===== src/rtl/gc_pkg.sv =====
// Shared definitions for the global controller: configuration select ids,
// sequencer state encoding and the configuration beat arithmetic.
package gc_pkg;

    localparam logic [2:0] SEL_ITER_SEQ = 3'b010;
    localparam logic [2:0] SEL_STRIDE   = 3'b011;

    typedef enum logic [1:0] {
        CONF = 2'd0,
        IDLE = 2'd1,
        RUN  = 2'd2,
        DONE = 2'd3
    } seq_state_t;

    // Number of conf_bus beats needed to load one iteration variable.
    function automatic int beats_per_value(input int var_width, input int bus_width);
        return var_width / bus_width;
    endfunction

endpackage


===== src/rtl/ripple_bound_encoder.sv =====
// Ripple comparison of the iteration vector against the bounds: selects the
// lowest dimension not yet at its bound, or flags the last iteration.
module ripple_bound_encoder #(
    parameter int DIMENSION                = 3,
    parameter int ITERATION_VARIABLE_WIDTH = 16
) (
    input  logic [0:DIMENSION*ITERATION_VARIABLE_WIDTH-1] x_vec,
    input  logic [0:DIMENSION*ITERATION_VARIABLE_WIDTH-1] bound_vec,
    output logic [0:DIMENSION-1]                          stride_select,
    output logic                                          iter_last
);
    localparam int W = ITERATION_VARIABLE_WIDTH;

    logic [DIMENSION-1:0] at_bound;
    // lower_done[d]: every dimension below d sits at its bound
    logic [DIMENSION:0]   lower_done;

    assign lower_done[0] = 1'b1;

    generate
        for (genvar gi = 0; gi < DIMENSION; gi++) begin : g_ripple
            assign at_bound[gi]       = (x_vec[gi*W +: W] == bound_vec[gi*W +: W]);
            assign stride_select[gi]  = lower_done[gi] & ~at_bound[gi];
            assign lower_done[gi+1]   = lower_done[gi] & at_bound[gi];
        end
    endgenerate

    assign iter_last = lower_done[DIMENSION];

endmodule


===== src/rtl/iteration_sequencer_ripple.sv =====
// Iteration sequencer: loads start/bound vectors over conf_bus, then walks the
// rectangular iteration space by latching ivar_next from the stride selector.
module iteration_sequencer_ripple
    import gc_pkg::*;
#(
    parameter int DIMENSION                = 3,
    parameter int ITERATION_VARIABLE_WIDTH = 16,
    parameter int MATRIX_ELEMENT_WIDTH     = 8,
    parameter int SELECT_WIDTH             = 3
) (
    input  logic                                          conf_clk,
    input  logic                                          reset,
    input  logic [MATRIX_ELEMENT_WIDTH-1:0]               conf_bus,
    input  logic [SELECT_WIDTH-1:0]                       sel,
    input  logic                                          start,
    input  logic                                          step_en,
    input  logic [0:DIMENSION*ITERATION_VARIABLE_WIDTH-1] ivar_next,
    output logic [0:DIMENSION*ITERATION_VARIABLE_WIDTH-1] x_bus,
    output logic [0:DIMENSION-1]                          stride_select,
    output logic                                          iter_valid,
    output logic                                          iter_last,
    output logic                                          done,
    output logic                                          conf_ack,
    output logic                                          busy
);
    localparam int W     = ITERATION_VARIABLE_WIDTH;
    localparam int M     = MATRIX_ELEMENT_WIDTH;
    localparam int VW    = DIMENSION * W;
    localparam int BEATS = beats_per_value(W, M);
    localparam int CCW   = $clog2(BEATS + 1);
    localparam int VCW   = $clog2(2 * DIMENSION + 1);

    seq_state_t           state_reg, state_next;
    logic [W-1:0]         start_reg [DIMENSION];
    logic [W-1:0]         bound_reg [DIMENSION];
    logic [0:VW-1]        start_vec, bound_vec;
    logic [0:VW-1]        x_reg, x_next;
    logic [CCW-1:0]       chunk_cnt_reg;
    logic [VCW-1:0]       value_cnt_reg;
    logic                 conf_ack_reg;
    logic                 beat_take, final_beat;
    logic [0:DIMENSION-1] enc_select;
    logic                 enc_last;

    generate
        for (genvar gi = 0; gi < DIMENSION; gi++) begin : g_pack
            assign start_vec[gi*W +: W] = start_reg[gi];
            assign bound_vec[gi*W +: W] = bound_reg[gi];
        end
    endgenerate

    ripple_bound_encoder #(
        .DIMENSION               (DIMENSION),
        .ITERATION_VARIABLE_WIDTH(W)
    ) u_encoder (
        .x_vec        (x_reg),
        .bound_vec    (bound_vec),
        .stride_select(enc_select),
        .iter_last    (enc_last)
    );

    assign beat_take  = (state_reg == CONF) && (sel == SEL_ITER_SEQ) && !conf_ack_reg;
    assign final_beat = beat_take && (value_cnt_reg == VCW'(2*DIMENSION-1))
                        && (chunk_cnt_reg == CCW'(BEATS-1));

    always_comb begin
        state_next = state_reg;
        x_next     = x_reg;
        unique case (state_reg)
            CONF: if (final_beat) begin
                state_next = IDLE;
                x_next     = start_vec;
            end
            IDLE: if (start) state_next = RUN;
            RUN: if (step_en) begin
                if (enc_last) begin
                    state_next = DONE;
                    x_next     = start_vec;
                end else begin
                    x_next     = ivar_next;
                end
            end
            DONE: state_next = IDLE;
            default: state_next = CONF;
        endcase
    end

    always_ff @(posedge conf_clk) begin
        if (reset) begin
            state_reg     <= CONF;
            x_reg         <= '0;
            chunk_cnt_reg <= '0;
            value_cnt_reg <= '0;
            conf_ack_reg  <= 1'b0;
            for (int d = 0; d < DIMENSION; d++) begin
                start_reg[d] <= '0;
                bound_reg[d] <= '0;
            end
        end else begin
            state_reg <= state_next;
            x_reg     <= x_next;
            if (final_beat) conf_ack_reg <= 1'b1;
            if (beat_take) begin
                // Chunks arrive least-significant first; values start[] then bound[]
                for (int d = 0; d < DIMENSION; d++) begin
                    for (int c = 0; c < BEATS; c++) begin
                        if (chunk_cnt_reg == CCW'(c)) begin
                            if (value_cnt_reg == VCW'(d))
                                start_reg[d][c*M +: M] <= conf_bus;
                            if (value_cnt_reg == VCW'(DIMENSION + d))
                                bound_reg[d][c*M +: M] <= conf_bus;
                        end
                    end
                end
                if (chunk_cnt_reg == CCW'(BEATS-1)) begin
                    chunk_cnt_reg <= '0;
                    value_cnt_reg <= value_cnt_reg + VCW'(1);
                end else begin
                    chunk_cnt_reg <= chunk_cnt_reg + CCW'(1);
                end
            end
        end
    end

    assign x_bus         = x_reg;
    assign iter_valid    = (state_reg == RUN);
    assign busy          = (state_reg == RUN);
    assign done          = (state_reg == DONE);
    assign conf_ack      = conf_ack_reg;
    assign stride_select = (state_reg == RUN) ? enc_select : '0;
    assign iter_last     = (state_reg == RUN) && enc_last;

endmodule


===== config.mk =====
export PLATFORM = ihp-sg13g2
export DESIGN_NAME = iteration_sequencer_ripple
export DESIGN_NICKNAME = d
export VERILOG_FILES = /design/src/rtl/gc_pkg.sv /design/src/rtl/ripple_bound_encoder.sv /design/src/rtl/iteration_sequencer_ripple.sv
export SDC_FILE = /design/constraint.sdc
export NUM_CORES = 1
export LEC_CHECK = 0
export BUFFER_PORTS_ARGS = -buffer_cell sg13g2_buf_2
export CELL_PAD_IN_SITES_DETAIL_PLACEMENT = 0
export CELL_PAD_IN_SITES_GLOBAL_PLACEMENT = 2
export CORE_MARGIN = 20
export CORE_UTILIZATION = 36
export DETAILED_ROUTE_END_ITERATION = 6
export HOLD_SLACK_MARGIN = 0.05
export PLACE_DENSITY_LB_ADDON = 0.1
export RECOVER_POWER = 100
export SLEW_MARGIN = 20
export SYNTH_ARGS = -nofsm -noshare
export SYNTH_HDL_FRONTEND = slang
export SYNTH_SLANG_ARGS = --single-unit

===== constraint.sdc =====
create_clock -name conf_clk -period 1.4 [get_ports conf_clk]
set_clock_uncertainty 0.1 [all_clocks]
set_input_delay 0.28 -clock conf_clk [delete_from_list [all_inputs] [get_ports conf_clk]]
set_output_delay 0.28 -clock conf_clk [all_outputs]
set_load 0.01 [all_outputs]

==> impl_metrics.json, run 1 <==
{
  "irDropWorstVdd_v": 0.0102,
  "final-setup-viol-count": 154,
  "port-buffer-count": 118,
  "final_common_cell": "buf_1",
  "min_from": "ivar_next[42]",
  "layout_common_cells": "215 x buf_1, 152 x tiehi, 142 x dfrbpq_1, 110 x buf_8, 99 x buf_2",
  "min_path_type": "input port to register",
  "drv_fanout": 1,
  "gr-total-overflow": 0,
  "cts_num_sinks": 152,
  "vias_per_cell": 5.42,
  "outcome": "finished with violations",
  "syn_avg_cell_area_um2": 18.2,
  "wire_per_inst_um": 30.0,
  "core_um2": 41000,
  "slew-limit-headroom_pct": 90.6,
  "final_layout_size_suffix_gt1_share_pct": 23.0,
  "tap_cells": 0,
  "pin_count": 119,
  "synth_cell_types": 32,
  "violations": "max-fanout violations, negative setup slack",
  "dp_hpwl_mm": 33.4,
  "whs_endpoint": "x_bus[42]",
  "required_ns": 1.02,
  "drt-pass1-iter-count": 4,
  "cts_tree": "done",
  "min_period_ns": 1.95,
  "dr_wl_metal3_mm": 20.2,
  "dp_worst_setup_slack_ns": -0.284,
  "wl_metal4_um": 483,
  "tightest_slew_ns": 0.235,
  "place_congestion": 0.524,
  "drtAntennaViolNets": 0,
  "clockBufferDepth": 3,
  "power_density_nw_per_um2": 497,
  "clkLatencyLatePin_ns": 0.37,
  "cp.arrival_ns": 1.57,
  "worstPathMaxFanout": 3,
  "critPathCaptureType": "primary output",
  "worstSetupPathType": "register to primary output",
  "yosysWarnings": 1,
  "drc_errors": 0,
  "placed_cell_area_um2": 19400,
  "whs_path_depth": 3,
  "vias": 7680,
  "r2r_end": "x_bus[5]",
  "hold_viol_final": 0,
  "slew_viol_final": 0,
  "area_growth_syn_to_layout_pct": 51.4,
  "timing.final.crit_share_pct": 140,
  "die_height_um": 245,
  "synth_top_area_share_pct": 49.3,
  "ff2ff_setup_slack_ns": -0.46,
  "netlist_instances": 832,
  "r2r_start": "x_bus[14]",
  "final_cell_area_um2": 22900,
  "fp.dieW_um": 245,
  "diodes": 0,
  "grt_pass1_vias": 8355,
  "r2r_cells": 12,
  "p_leak_nw": 1310,
  "wl_metal2_mm": 21.8,
  "seq_area_frac_synth_pct": 49.3,
  "antenna_found_initial": 0,
  "rsz0062_at_grt": "yes",
  "drt-total-wl_mm": 42.5,
  "h-tree-depth": 5,
  "syn_area_um2": 15100,
  "max-cap-violations": 0,
  "crit_path_start_kind": "register",
  "rows": 53,
  "synth_seq_cells": 152,
  "grt_max_degree": 17,
  "initial_core_util_pct": 36.9,
  "setup_tns_ns": -33.31,
  "grt_first_pass_wirelength_mm": 62.8,
  "drt_iter0_markers": 325,
  "synth_area_leader_cell": "dfrbpq_1",
  "max_freq_mhz": 512,
  "grt_util_all_layers_pct": 9.39,
  "die_area_um2": 60000,
  "cts.clk_slew.worst_paths_ns": 0.03,
  "cts-root-buf": "buf_8",
  "cts-buffers-inserted": 49,
  "fin_nets": 1475,
  "synth_area_leaders": "dfrbpq_1 49%, a221oi_1 9.3%, mux2_1 8.6%",
  "worst_slack_ns": -0.555
}
[power by group]
group          total (W)  switching [W]  internal, W
Sequential       0.00594      0.0000166      0.00592
Combinational   0.000473       0.000217     0.000256
Clock            0.00496        0.00156      0.00340
[synthesized netlist by cell type (all sizes together)]
cell,n
o21ai,19
nor3,52
and4,2
xnor2,51
a21oi,22
and2,20
or4,2
inv,58
tiehi,1
nand2b,3
nand3b,1
nor2,67
nand4,13
or3,48
dfrbpq,152
a221oi,97
mux2,72
buf,90
nand2,45
a22oi,1
nand3,5
nor4,7
nor2b,4
[logic make-up (layout without fill, tap and decap cells)]
logic type | after synthesis | in the layout | share of synthesized area, %
buffers and inverters | 148 | 583 | 8.47
xor gates and xnor gates | 51 | 51 | 4.90
DFF | 152 | 152 | 49.3
other | 1 | 152 | 0.0480
AOI/OAI and AO/OA | 139 | 139 | 11.8
muxes | 72 | 72 | 8.64
and+or+nand+nor | 269 | 269 | 16.8
[worst max-delay path by stage]
stage	to	startpoint	cells after the start	slack [ns]
final	iter_last	x_bus[14]	8	-0.55
after global routing	iter_last	x_bus[14]	8	-0.68
after CTS	iter_last	x_bus[21]	8	-0.54
after detailed placement	x_bus[26]	x_bus[17]	9	-0.28
after global placement	iter_last	bound_reg[1][9]	9	-0.25
after floorplan	iter_last	x_bus[7]	7	0.002
[repair_timing]
| item | in CTS | in global routing |
|---|---|---|
| hold buffers | 50 | 0 |
| endpoints found under the hold margin | 58 | 0 |
| resized for setup | 78 | 75 |
| setup endpoints to repair | 56 | 151 |
| pin swaps | 51 | 52 |
| setup buffers | 36 | 13 |
[critical path, cell delays in order, from the launching register on]
cell and delay, ns:
dfrbpq_2 0.19, xnor2_1 0.15, nand4_1 0.17, nor4_2 0.18, buf_2 0.14, nand3_1 0.13, buf_8 0.12, nor2_2 0.04
buf_2 0.08
[layout make-up]
type | count | area [um^2]
clock inverters | 8 | 43.5
clock buffers | 49 | 1500
fillers | 2289 | 18100
multi-input cells | 531 | 6600
repair buffers | 468 | 5850
tie cells | 152 | 1100
flip-flops and latches | 152 | 7460
inverters | 58 | 318
[per-stage QoR]
step	cells	utilization [%]	hold WS [ns]	total power (W)
floorplan	983	-	0.173	0.00616
global placement	1287	47.3	0.191	0.00634
detailed placement	1288	47.3	0.193	0.00634
CTS	1412	54.7	0.0508	0.0114
global route	1418	55.9	0.0676	0.0116
finish	1418	55.9	0.0728	0.0114
[layer usage]
layer,track usage (%),vias to the layer above,part of all wire [%]
Metal5,0,-,0
Metal4,0.0577,0,1.1
Metal3,16.2,84,48
Metal2,21.8,3468,51
Metal1,-,4128,-
Note: power is estimated with default switching activity, not from simulation.
==> inputs of run 2 (changes only) <==
- ABC_AREA: unset -> 1
- CORE_MARGIN: 20 -> unset
- CORE_UTILIZATION: 36 -> 34
==> run 2 against run 1 <==
The run still ends with max-fanout violations, negative setup slack unresolved. Synthesized cell count increased by 19%. Area after synthesis shrank 4.0%. Sequential share of layout area is 0.49 points higher. Critical endpoint unchanged. Via count shrank 0.13%. Setup slack gained 0.11 ns. Register-to-register slack improved by 0.20 ns. Critical path type unchanged. Fmax up 6.0%. Flip-flop and latch count did not move. Largest cell class unchanged. Worst hold slack lost 0.0048 ns.
==> impl_metrics.json, run 2 <==
{
  "rsz0062_at_grt": "yes",
  "endpoint": "iter_last",
  "seq_area_frac_synth_pct": 51.3,
  "worstPathMaxFanout": 2,
  "cts_num_sinks": 152,
  "max-cap-violations": 0,
  "required_ns": 1.02,
  "p_int_w": 0.00950,
  "critical_path.startpoint": "bound_reg[0][13]",
  "critPathCaptureType": "primary output",
  "worst_slack_ns": -0.444,
  "crit_buf_inv": 4,
  "diodes": 0,
  "drt-pass1-iter-count": 4,
  "syn_avg_cell_area_um2": 14.7,
  "switchingPower_w": 0.00180,
  "synth_area_leaders": "dfrbpq_1 51%, nand2_1 10%, o21ai_1 6.3%",
  "irDropWorstVdd_v": 0.00969,
  "cts-root-buf": "buf_8",
  "placed_cell_area_um2": 19000,
  "area_growth_syn_to_layout_pct": 56.1,
  "cp_top_family": "simple AND/OR/NAND/NOR gates",
  "final_layout_size_suffix_gt1_share_pct": 30.4,
  "tightest_slew_ns": 0.254,
  "yosysWarnings": 1,
  "min_path_type": "input port to register",
  "clkPwrFrac_pct": 43.8,
  "h-tree-depth": 5,
  "final_cell_area_um2": 22600,
  "gr-total-overflow": 0,
  "place_congestion": 0.492,
  "yosysMostFrequentCell": "nand2_1",
  "clockBufferDepth": 3,
  "worstSetupPathType": "register to primary output",
  "critPathSlowestCell": "dfrbpq_1",
  "cpPeakStageDelay_ns": 0.19,
  "power_density_nw_per_um2": 499,
  "cts.clk_slew.worst_paths_ns": 0.03,
  "dp_hpwl_mm": 28.4,
  "grt_max_degree": 17,
  "grt_pass1_vias": 8161,
  "final-setup-viol-count": 139,
  "grt_first_pass_wirelength_mm": 56.0,
  "max_freq_mhz": 542,
  "path_cells": "xnor2_1 > nand2_1 > nor2_2 > nand2_2 > nor2_2 > buf_1 > nand3_1 > buf_2 > buf_8 > nor2_2 > buf_2",
  "crit_path_frequent_cell": "nor2_2",
  "synth_top_area_share_pct": 51.3,
  "die_height_um": 242,
  "synthTopCellsByCount": "205 x nand2_1, 152 x dfrbpq_1, 114 x inv_1",
  "outcome": "finished with violations",
  "synth_seq_cells": 152,
  "violations": "max-fanout violations, negative setup slack",
  "core_um2": 42000,
  "dr_wl_metal3_mm": 17.5,
  "syn_area_um2": 14500,
  "final_common_cell": "buf_1",
  "timing.final.crit_share_pct": 132,
  "drt-total-wl_mm": 37.4,
  "holdWs_ns": 0.0680,
  "synthFlopType": "dfrbpq_1",
  "antenna_found_initial": 0,
  "wire_per_inst_um": 23.6,
  "cts-buffers-inserted": 49,
  "slew_viol_final": 0,
  "p_leak_nw": 1360,
  "drtAntennaViolNets": 0,
  "min_period_ns": 1.84,
  "vias_per_cell": 4.85,
  "r2r_start": "state_reg[1]",
  "tap_cells": 0,
  "vias": 7670,
  "netlist_instances": 989,
  "drt_iter0_markers": 311,
  "die_area_um2": 58400,
  "grt_util_all_layers_pct": 8.59,
  "hold_viol_final": 0,
  "dp_worst_setup_slack_ns": -0.418,
  "synth_cell_types": 22,
  "clkLatencyLatePin_ns": 0.37,
  "r2r_end": "x_bus[30]",
  "wl_metal2_mm": 19.3,
  "synth_area_leader_cell": "dfrbpq_1",
  "wl_metal4_um": 489,
  "seq_power_share_pct": 52.6,
  "switching_share_pct": 15.9,
  "rows": 54,
  "power.share.combinational_pct": 3.6,
  "crit_path_start_kind": "register",
  "initial_core_util_pct": 34.5,
  "layout_common_cells": "208 x buf_1, 152 x tiehi, 135 x buf_2, 127 x nand2_1, 123 x dfrbpq_1",
  "r2r_cells": 15,
  "port-buffer-count": 118,
  "final_util_pct": 53.9,
  "fp.dieW_um": 242,
  "slew-limit-headroom_pct": 89.9,
  "drc_errors": 0,
  "cp.arrival_ns": 1.46,
  "cts_tree": "done",
  "pin_count": 119,
  "drv_fanout": 1,
  "cp.depth": 11,
  "fin_nets": 1640,
  "ff2ff_setup_slack_ns": -0.26
}
[run 2: metrics by stage]
stage	total power [W]	setup TNS [ns]	std cells
floorplan	0.00614	-3.24	1140
global placement	0.00633	-37.53	1470
detailed placement	0.00633	-38.71	1470
CTS	0.0114	-36.59	1570
global route	0.0116	-53.51	1583
finish	0.0113	-28.79	1583
[run 2: what timing repair did]
item,CTS,global route
resized for setup,108,153
hold endpoints to repair,22,0
setup endpoints to repair,139,154
setup buffers,22,24
pin swaps,29,49
hold buffers,21,0
[run 2: cell type report]
class	count	area, um^2
Clock inverter	8	43.5
Sequential cell	152	7500
Fill cell	2460	19400
Inverter	115	642
Timing Repair Buffer	452	5360
Clock buffer	49	1500
Multi-Input combinational cell	655	6500
Tie cell	152	1100
[run 2: how the worst min path moves through the flow]
stage                                start               end  depth (start not counted)
after floorplan            start_reg[0][0]   start_reg[0][0]                          2
after global placement    start_reg[1][11]  start_reg[1][11]                          2
after detailed placement   start_reg[1][8]   start_reg[1][8]                          2
after CTS                    ivar_next[19]         x_bus[19]                          4
after global routing          ivar_next[3]          x_bus[3]                          4
final                        ivar_next[45]         x_bus[45]                          4
[run 2: layer usage]
metal	share of wire (%)	vias up	track usage, %
Metal1	-	4301	-
Metal2	52	3296	19.9
Metal3	47	73	14.8
Metal4	1.3	0	0.135
Metal5	0	-	0
[run 2: logic make-up (layout without fill, tap and decap cells)]
kind of cell | count (synthesis) | count (layout) | synth area share [%]
compound gates | 162 | 162 | 10.1
xor+xnor | 46 | 46 | 4.60
buf+inv | 181 | 624 | 8.75
flops | 152 | 152 | 51.3
other cells | 1 | 152 | 0.0500
simple gates | 447 | 447 | 25.1
[run 2: power groups by stage]
stage	clock, W	sequential [W]	combinational, W
6_report	0.00495	0.00594	0.000411
2_1_floorplan	0	0.00598	0.000154
3_5_place_dp	0	0.00598	0.000345
5_1_grt	0.00522	0.00594	0.000458
3_3_place_gp	0	0.00598	0.000345
4_1_cts	0.00503	0.00594	0.000399
[run 2: tightest hold or removal path: stages]
cell     delay, ns
buf_2         0.06
nand3_1       0.04
nor2b_1       0.10
nor2b_1       0.03
==> inputs of run 3 (changes only) <==
--- a/config.mk
+++ b/config.mk
@@ -8,4 +8,5 @@
 export ABC_AREA = 1
 export BUFFER_PORTS_ARGS = -buffer_cell sg13g2_buf_2
+export CAP_MARGIN = 20
 export CELL_PAD_IN_SITES_DETAIL_PLACEMENT = 0
 export CELL_PAD_IN_SITES_GLOBAL_PLACEMENT = 2
==> constraint.sdc (replaced) <==
create_clock -name conf_clk -period 1.4 [get_ports conf_clk]
set_clock_uncertainty 0.1 [all_clocks]
set_input_delay 0.35 -clock conf_clk [delete_from_list [all_inputs] [get_ports conf_clk]]
set_output_delay 0.35 -clock conf_clk [all_outputs]
set_load 0.01 [all_outputs]
==> run 3 against run 2 <==
The run still ends with max-fanout violations, negative setup slack unresolved. Via count down 3.1%. Global-route usage about the same. Worst hold slack better by 0.038 ns. Fmax down 4.3%. Register-to-register slack worse by 0.16 ns. Sequential power about the same. Setup slack worse by 0.083 ns. Total power about the same. Count of clock-buffer cells in the layout unchanged. Sequential share of layout area up 1.0 points. Critical path depth down 2. Non-clock buffer count down 21. Critical path type unchanged. Critical endpoint unchanged.
==> impl_metrics.json, run 3 (synthesis gave the netlist of run 2 again) <==
{
  "grt_max_degree": 17,
  "slew-limit-headroom_pct": 87.7,
  "final_cell_area_um2": 21900,
  "initial_core_util_pct": 34.5,
  "vias": 7432,
  "worst_slack_ns": -0.527,
  "wire_per_inst_um": 23.5,
  "p_int_w": 0.00950,
  "clkLatencyLatePin_ns": 0.39,
  "p_leak_nw": 1370,
  "timing.final.crit_share_pct": 138,
  "grt_first_pass_wirelength_mm": 55.8,
  "rsz0062_at_grt": "yes",
  "totalPowerFinal_w": 0.0113,
  "r2r_start": "state_reg[1]",
  "worstPathMaxFanout": 2,
  "outcome": "finished with violations",
  "worstSetupPathType": "register to primary output",
  "final_util_pct": 52.0,
  "drt-pass1-iter-count": 4,
  "cts_tree": "done",
  "fp.dieW_um": 242,
  "rows": 54,
  "port-buffer-count": 118,
  "cts-root-buf": "buf_8",
  "cpPeakStageDelay_ns": 0.19,
  "cts-buffers-inserted": 49,
  "r2r_cells": 13,
  "clockBufferDepth": 3,
  "violations": "max-fanout violations, negative setup slack",
  "dp_hpwl_mm": 28.7,
  "placed_cell_area_um2": 19000,
  "cp_top_family": "simple AND/OR/NAND/NOR gates",
  "power.share.combinational_pct": 3.6,
  "crit_path_start_kind": "register",
  "ff2ff_setup_slack_ns": -0.42,
  "place_congestion": 0.491,
  "core_um2": 42000,
  "fin_nets": 1619,
  "cts_num_sinks": 152,
  "critPathCaptureType": "primary output",
  "antenna_found_initial": 0,
  "critPathSlowestCell": "dfrbpq_1",
  "drt-total-wl_mm": 36.8,
  "final-setup-viol-count": 154,
  "switchingPower_w": 0.00179,
  "drtAntennaViolNets": 0,
  "fill_cells": 2595,
  "whs_path_depth": 4,
  "seq_power_share_pct": 52.6,
  "crit_buf_inv": 2,
  "setup_tns_ns": -47.79,
  "drt_iter0_markers": 288,
  "hold_viol_final": 0,
  "path_cells": "xnor2_1 > nand2_1 > nor2_1 > nand2_1 > nor2_2 > nand3_1 > buf_8 > nor2_2 > buf_2",
  "vias_per_cell": 4.76,
  "die_height_um": 242,
  "drv_fanout": 1,
  "h-tree-depth": 5,
  "grt_util_all_layers_pct": 8.56,
  "required_ns": 0.95,
  "die_area_um2": 58400,
  "tightest_slew_ns": 0.308,
  "max_freq_mhz": 519,
  "cp.arrival_ns": 1.48,
  "cts.clk_slew.worst_paths_ns": 0.03,
  "pin_count": 119,
  "area_growth_syn_to_layout_pct": 50.7,
  "power_density_nw_per_um2": 517,
  "r2r_end": "x_bus[27]",
  "final_layout_size_suffix_gt1_share_pct": 27.0,
  "min_from": "ivar_next[36]",
  "min_path_type": "input port to register",
  "gr-total-overflow": 0,
  "clkPwrFrac_pct": 43.9,
  "final_common_cell": "buf_1",
  "slew_viol_final": 0,
  "max-cap-violations": 0,
  "grt_pass1_vias": 8082,
  "whs_endpoint": "x_bus[36]",
  "diodes": 0,
  "drc_errors": 0,
  "min_period_ns": 1.93,
  "switching_share_pct": 15.9,
  "tap_cells": 0,
  "irDropWorstVdd_v": 0.0205,
  "layout_common_cells": "237 x buf_1, 152 x tiehi, 143 x dfrbpq_1, 120 x inv_1, 113 x buf_2"
}
## run 3: cell count changes in the layout (fill, tap and decap cells not counted), moves of 16 or more
cell,delta
nand2_1,-18
nand2_2,+18
a21oi_1,+16
buf_1,+29
dfrbpq_1,+20
dlygate4sd3_1,-20
dfrbpq_2,-20
buf_2,-22
a21oi_2,-16
## run 3: layer usage
metal   wire [um]  vias to the layer above  global-route usage [%]
Metal3      17200                       41                    14.7
Metal5          0                        -                       0
Metal2      19400                     3156                    20.0
Metal1          -                     4235                       -
Metal4        175                        0                       0
## run 3: worst register-to-register path, stage delays in order (launching register included)
cell           delay [ns]
dfrbpq_2             0.18
nor2_1               0.09
nand4_1              0.11
dlygate4sd2_1        0.27
nor3_2               0.13
nand2_2              0.07
nand2_2              0.04
nand3_1              0.09
buf_2                0.12
buf_8                0.10
buf_8                0.09
buf_2                0.12
a21oi_1              0.09
nor2b_1              0.11
## run 3: layout make-up
cell class / instances / area, um^2 / share of cell area (%)
Sequential cell: 152 / 7460 / 34.1
Multi-Input combinational cell: 655 / 6440 / 29.5
Timing Repair Buffer: 431 / 4670 / 21.4
Clock buffer: 49 / 1500 / 6.88
Tie cell: 152 / 1100 / 5.05
Inverter: 115 / 635 / 2.91
Clock inverter: 8 / 43.5 / 0.199
## run 3: metrics by stage
stage | std cells | hold WS [ns] | worst slack (ns)
3_5_place_dp | 1469 | 0.180 | -0.511
6_report | 1562 | 0.106 | -0.527
3_3_place_gp | 1468 | 0.178 | -0.507
4_1_cts | 1544 | 0.0767 | -0.526
2_1_floorplan | 1140 | 0.168 | -0.159
5_1_grt | 1562 | 0.0590 | -0.664
## run 3: worst max-delay path by stage
| stage | cells past startpoint | from | to | slack (ns) |
|---|---|---|---|---|
| floorplan | 12 | sel[2] | x_bus[10] | -0.16 |
| global placement | 12 | sel[2] | bound_reg[2][3] | -0.51 |
| detailed placement | 14 | sel[2] | x_bus[28] | -0.51 |
| CTS | 9 | x_bus[35] | iter_last | -0.53 |
| global route | 9 | x_bus[35] | iter_last | -0.66 |
| finish | 9 | bound_reg[2][0] | iter_last | -0.53 |
## run 3: power groups by stage
stage	Sequential, W	Clock (W)	Combinational, W
finish	0.00594	0.00496	0.000403
global route	0.00594	0.00523	0.000451
CTS	0.00594	0.00502	0.000377
detailed placement	0.00598	0	0.000363
global placement	0.00598	0	0.000363
floorplan	0.00598	0	0.000163
## run 3: what timing repair did
action                                  CTS  global route
setup buffers                            41            22
hold buffers                              1             0
endpoints found under the hold margin     1             0
pin swaps                                16            11
resized for setup                       119            76
endpoints found under the setup margin  151           155
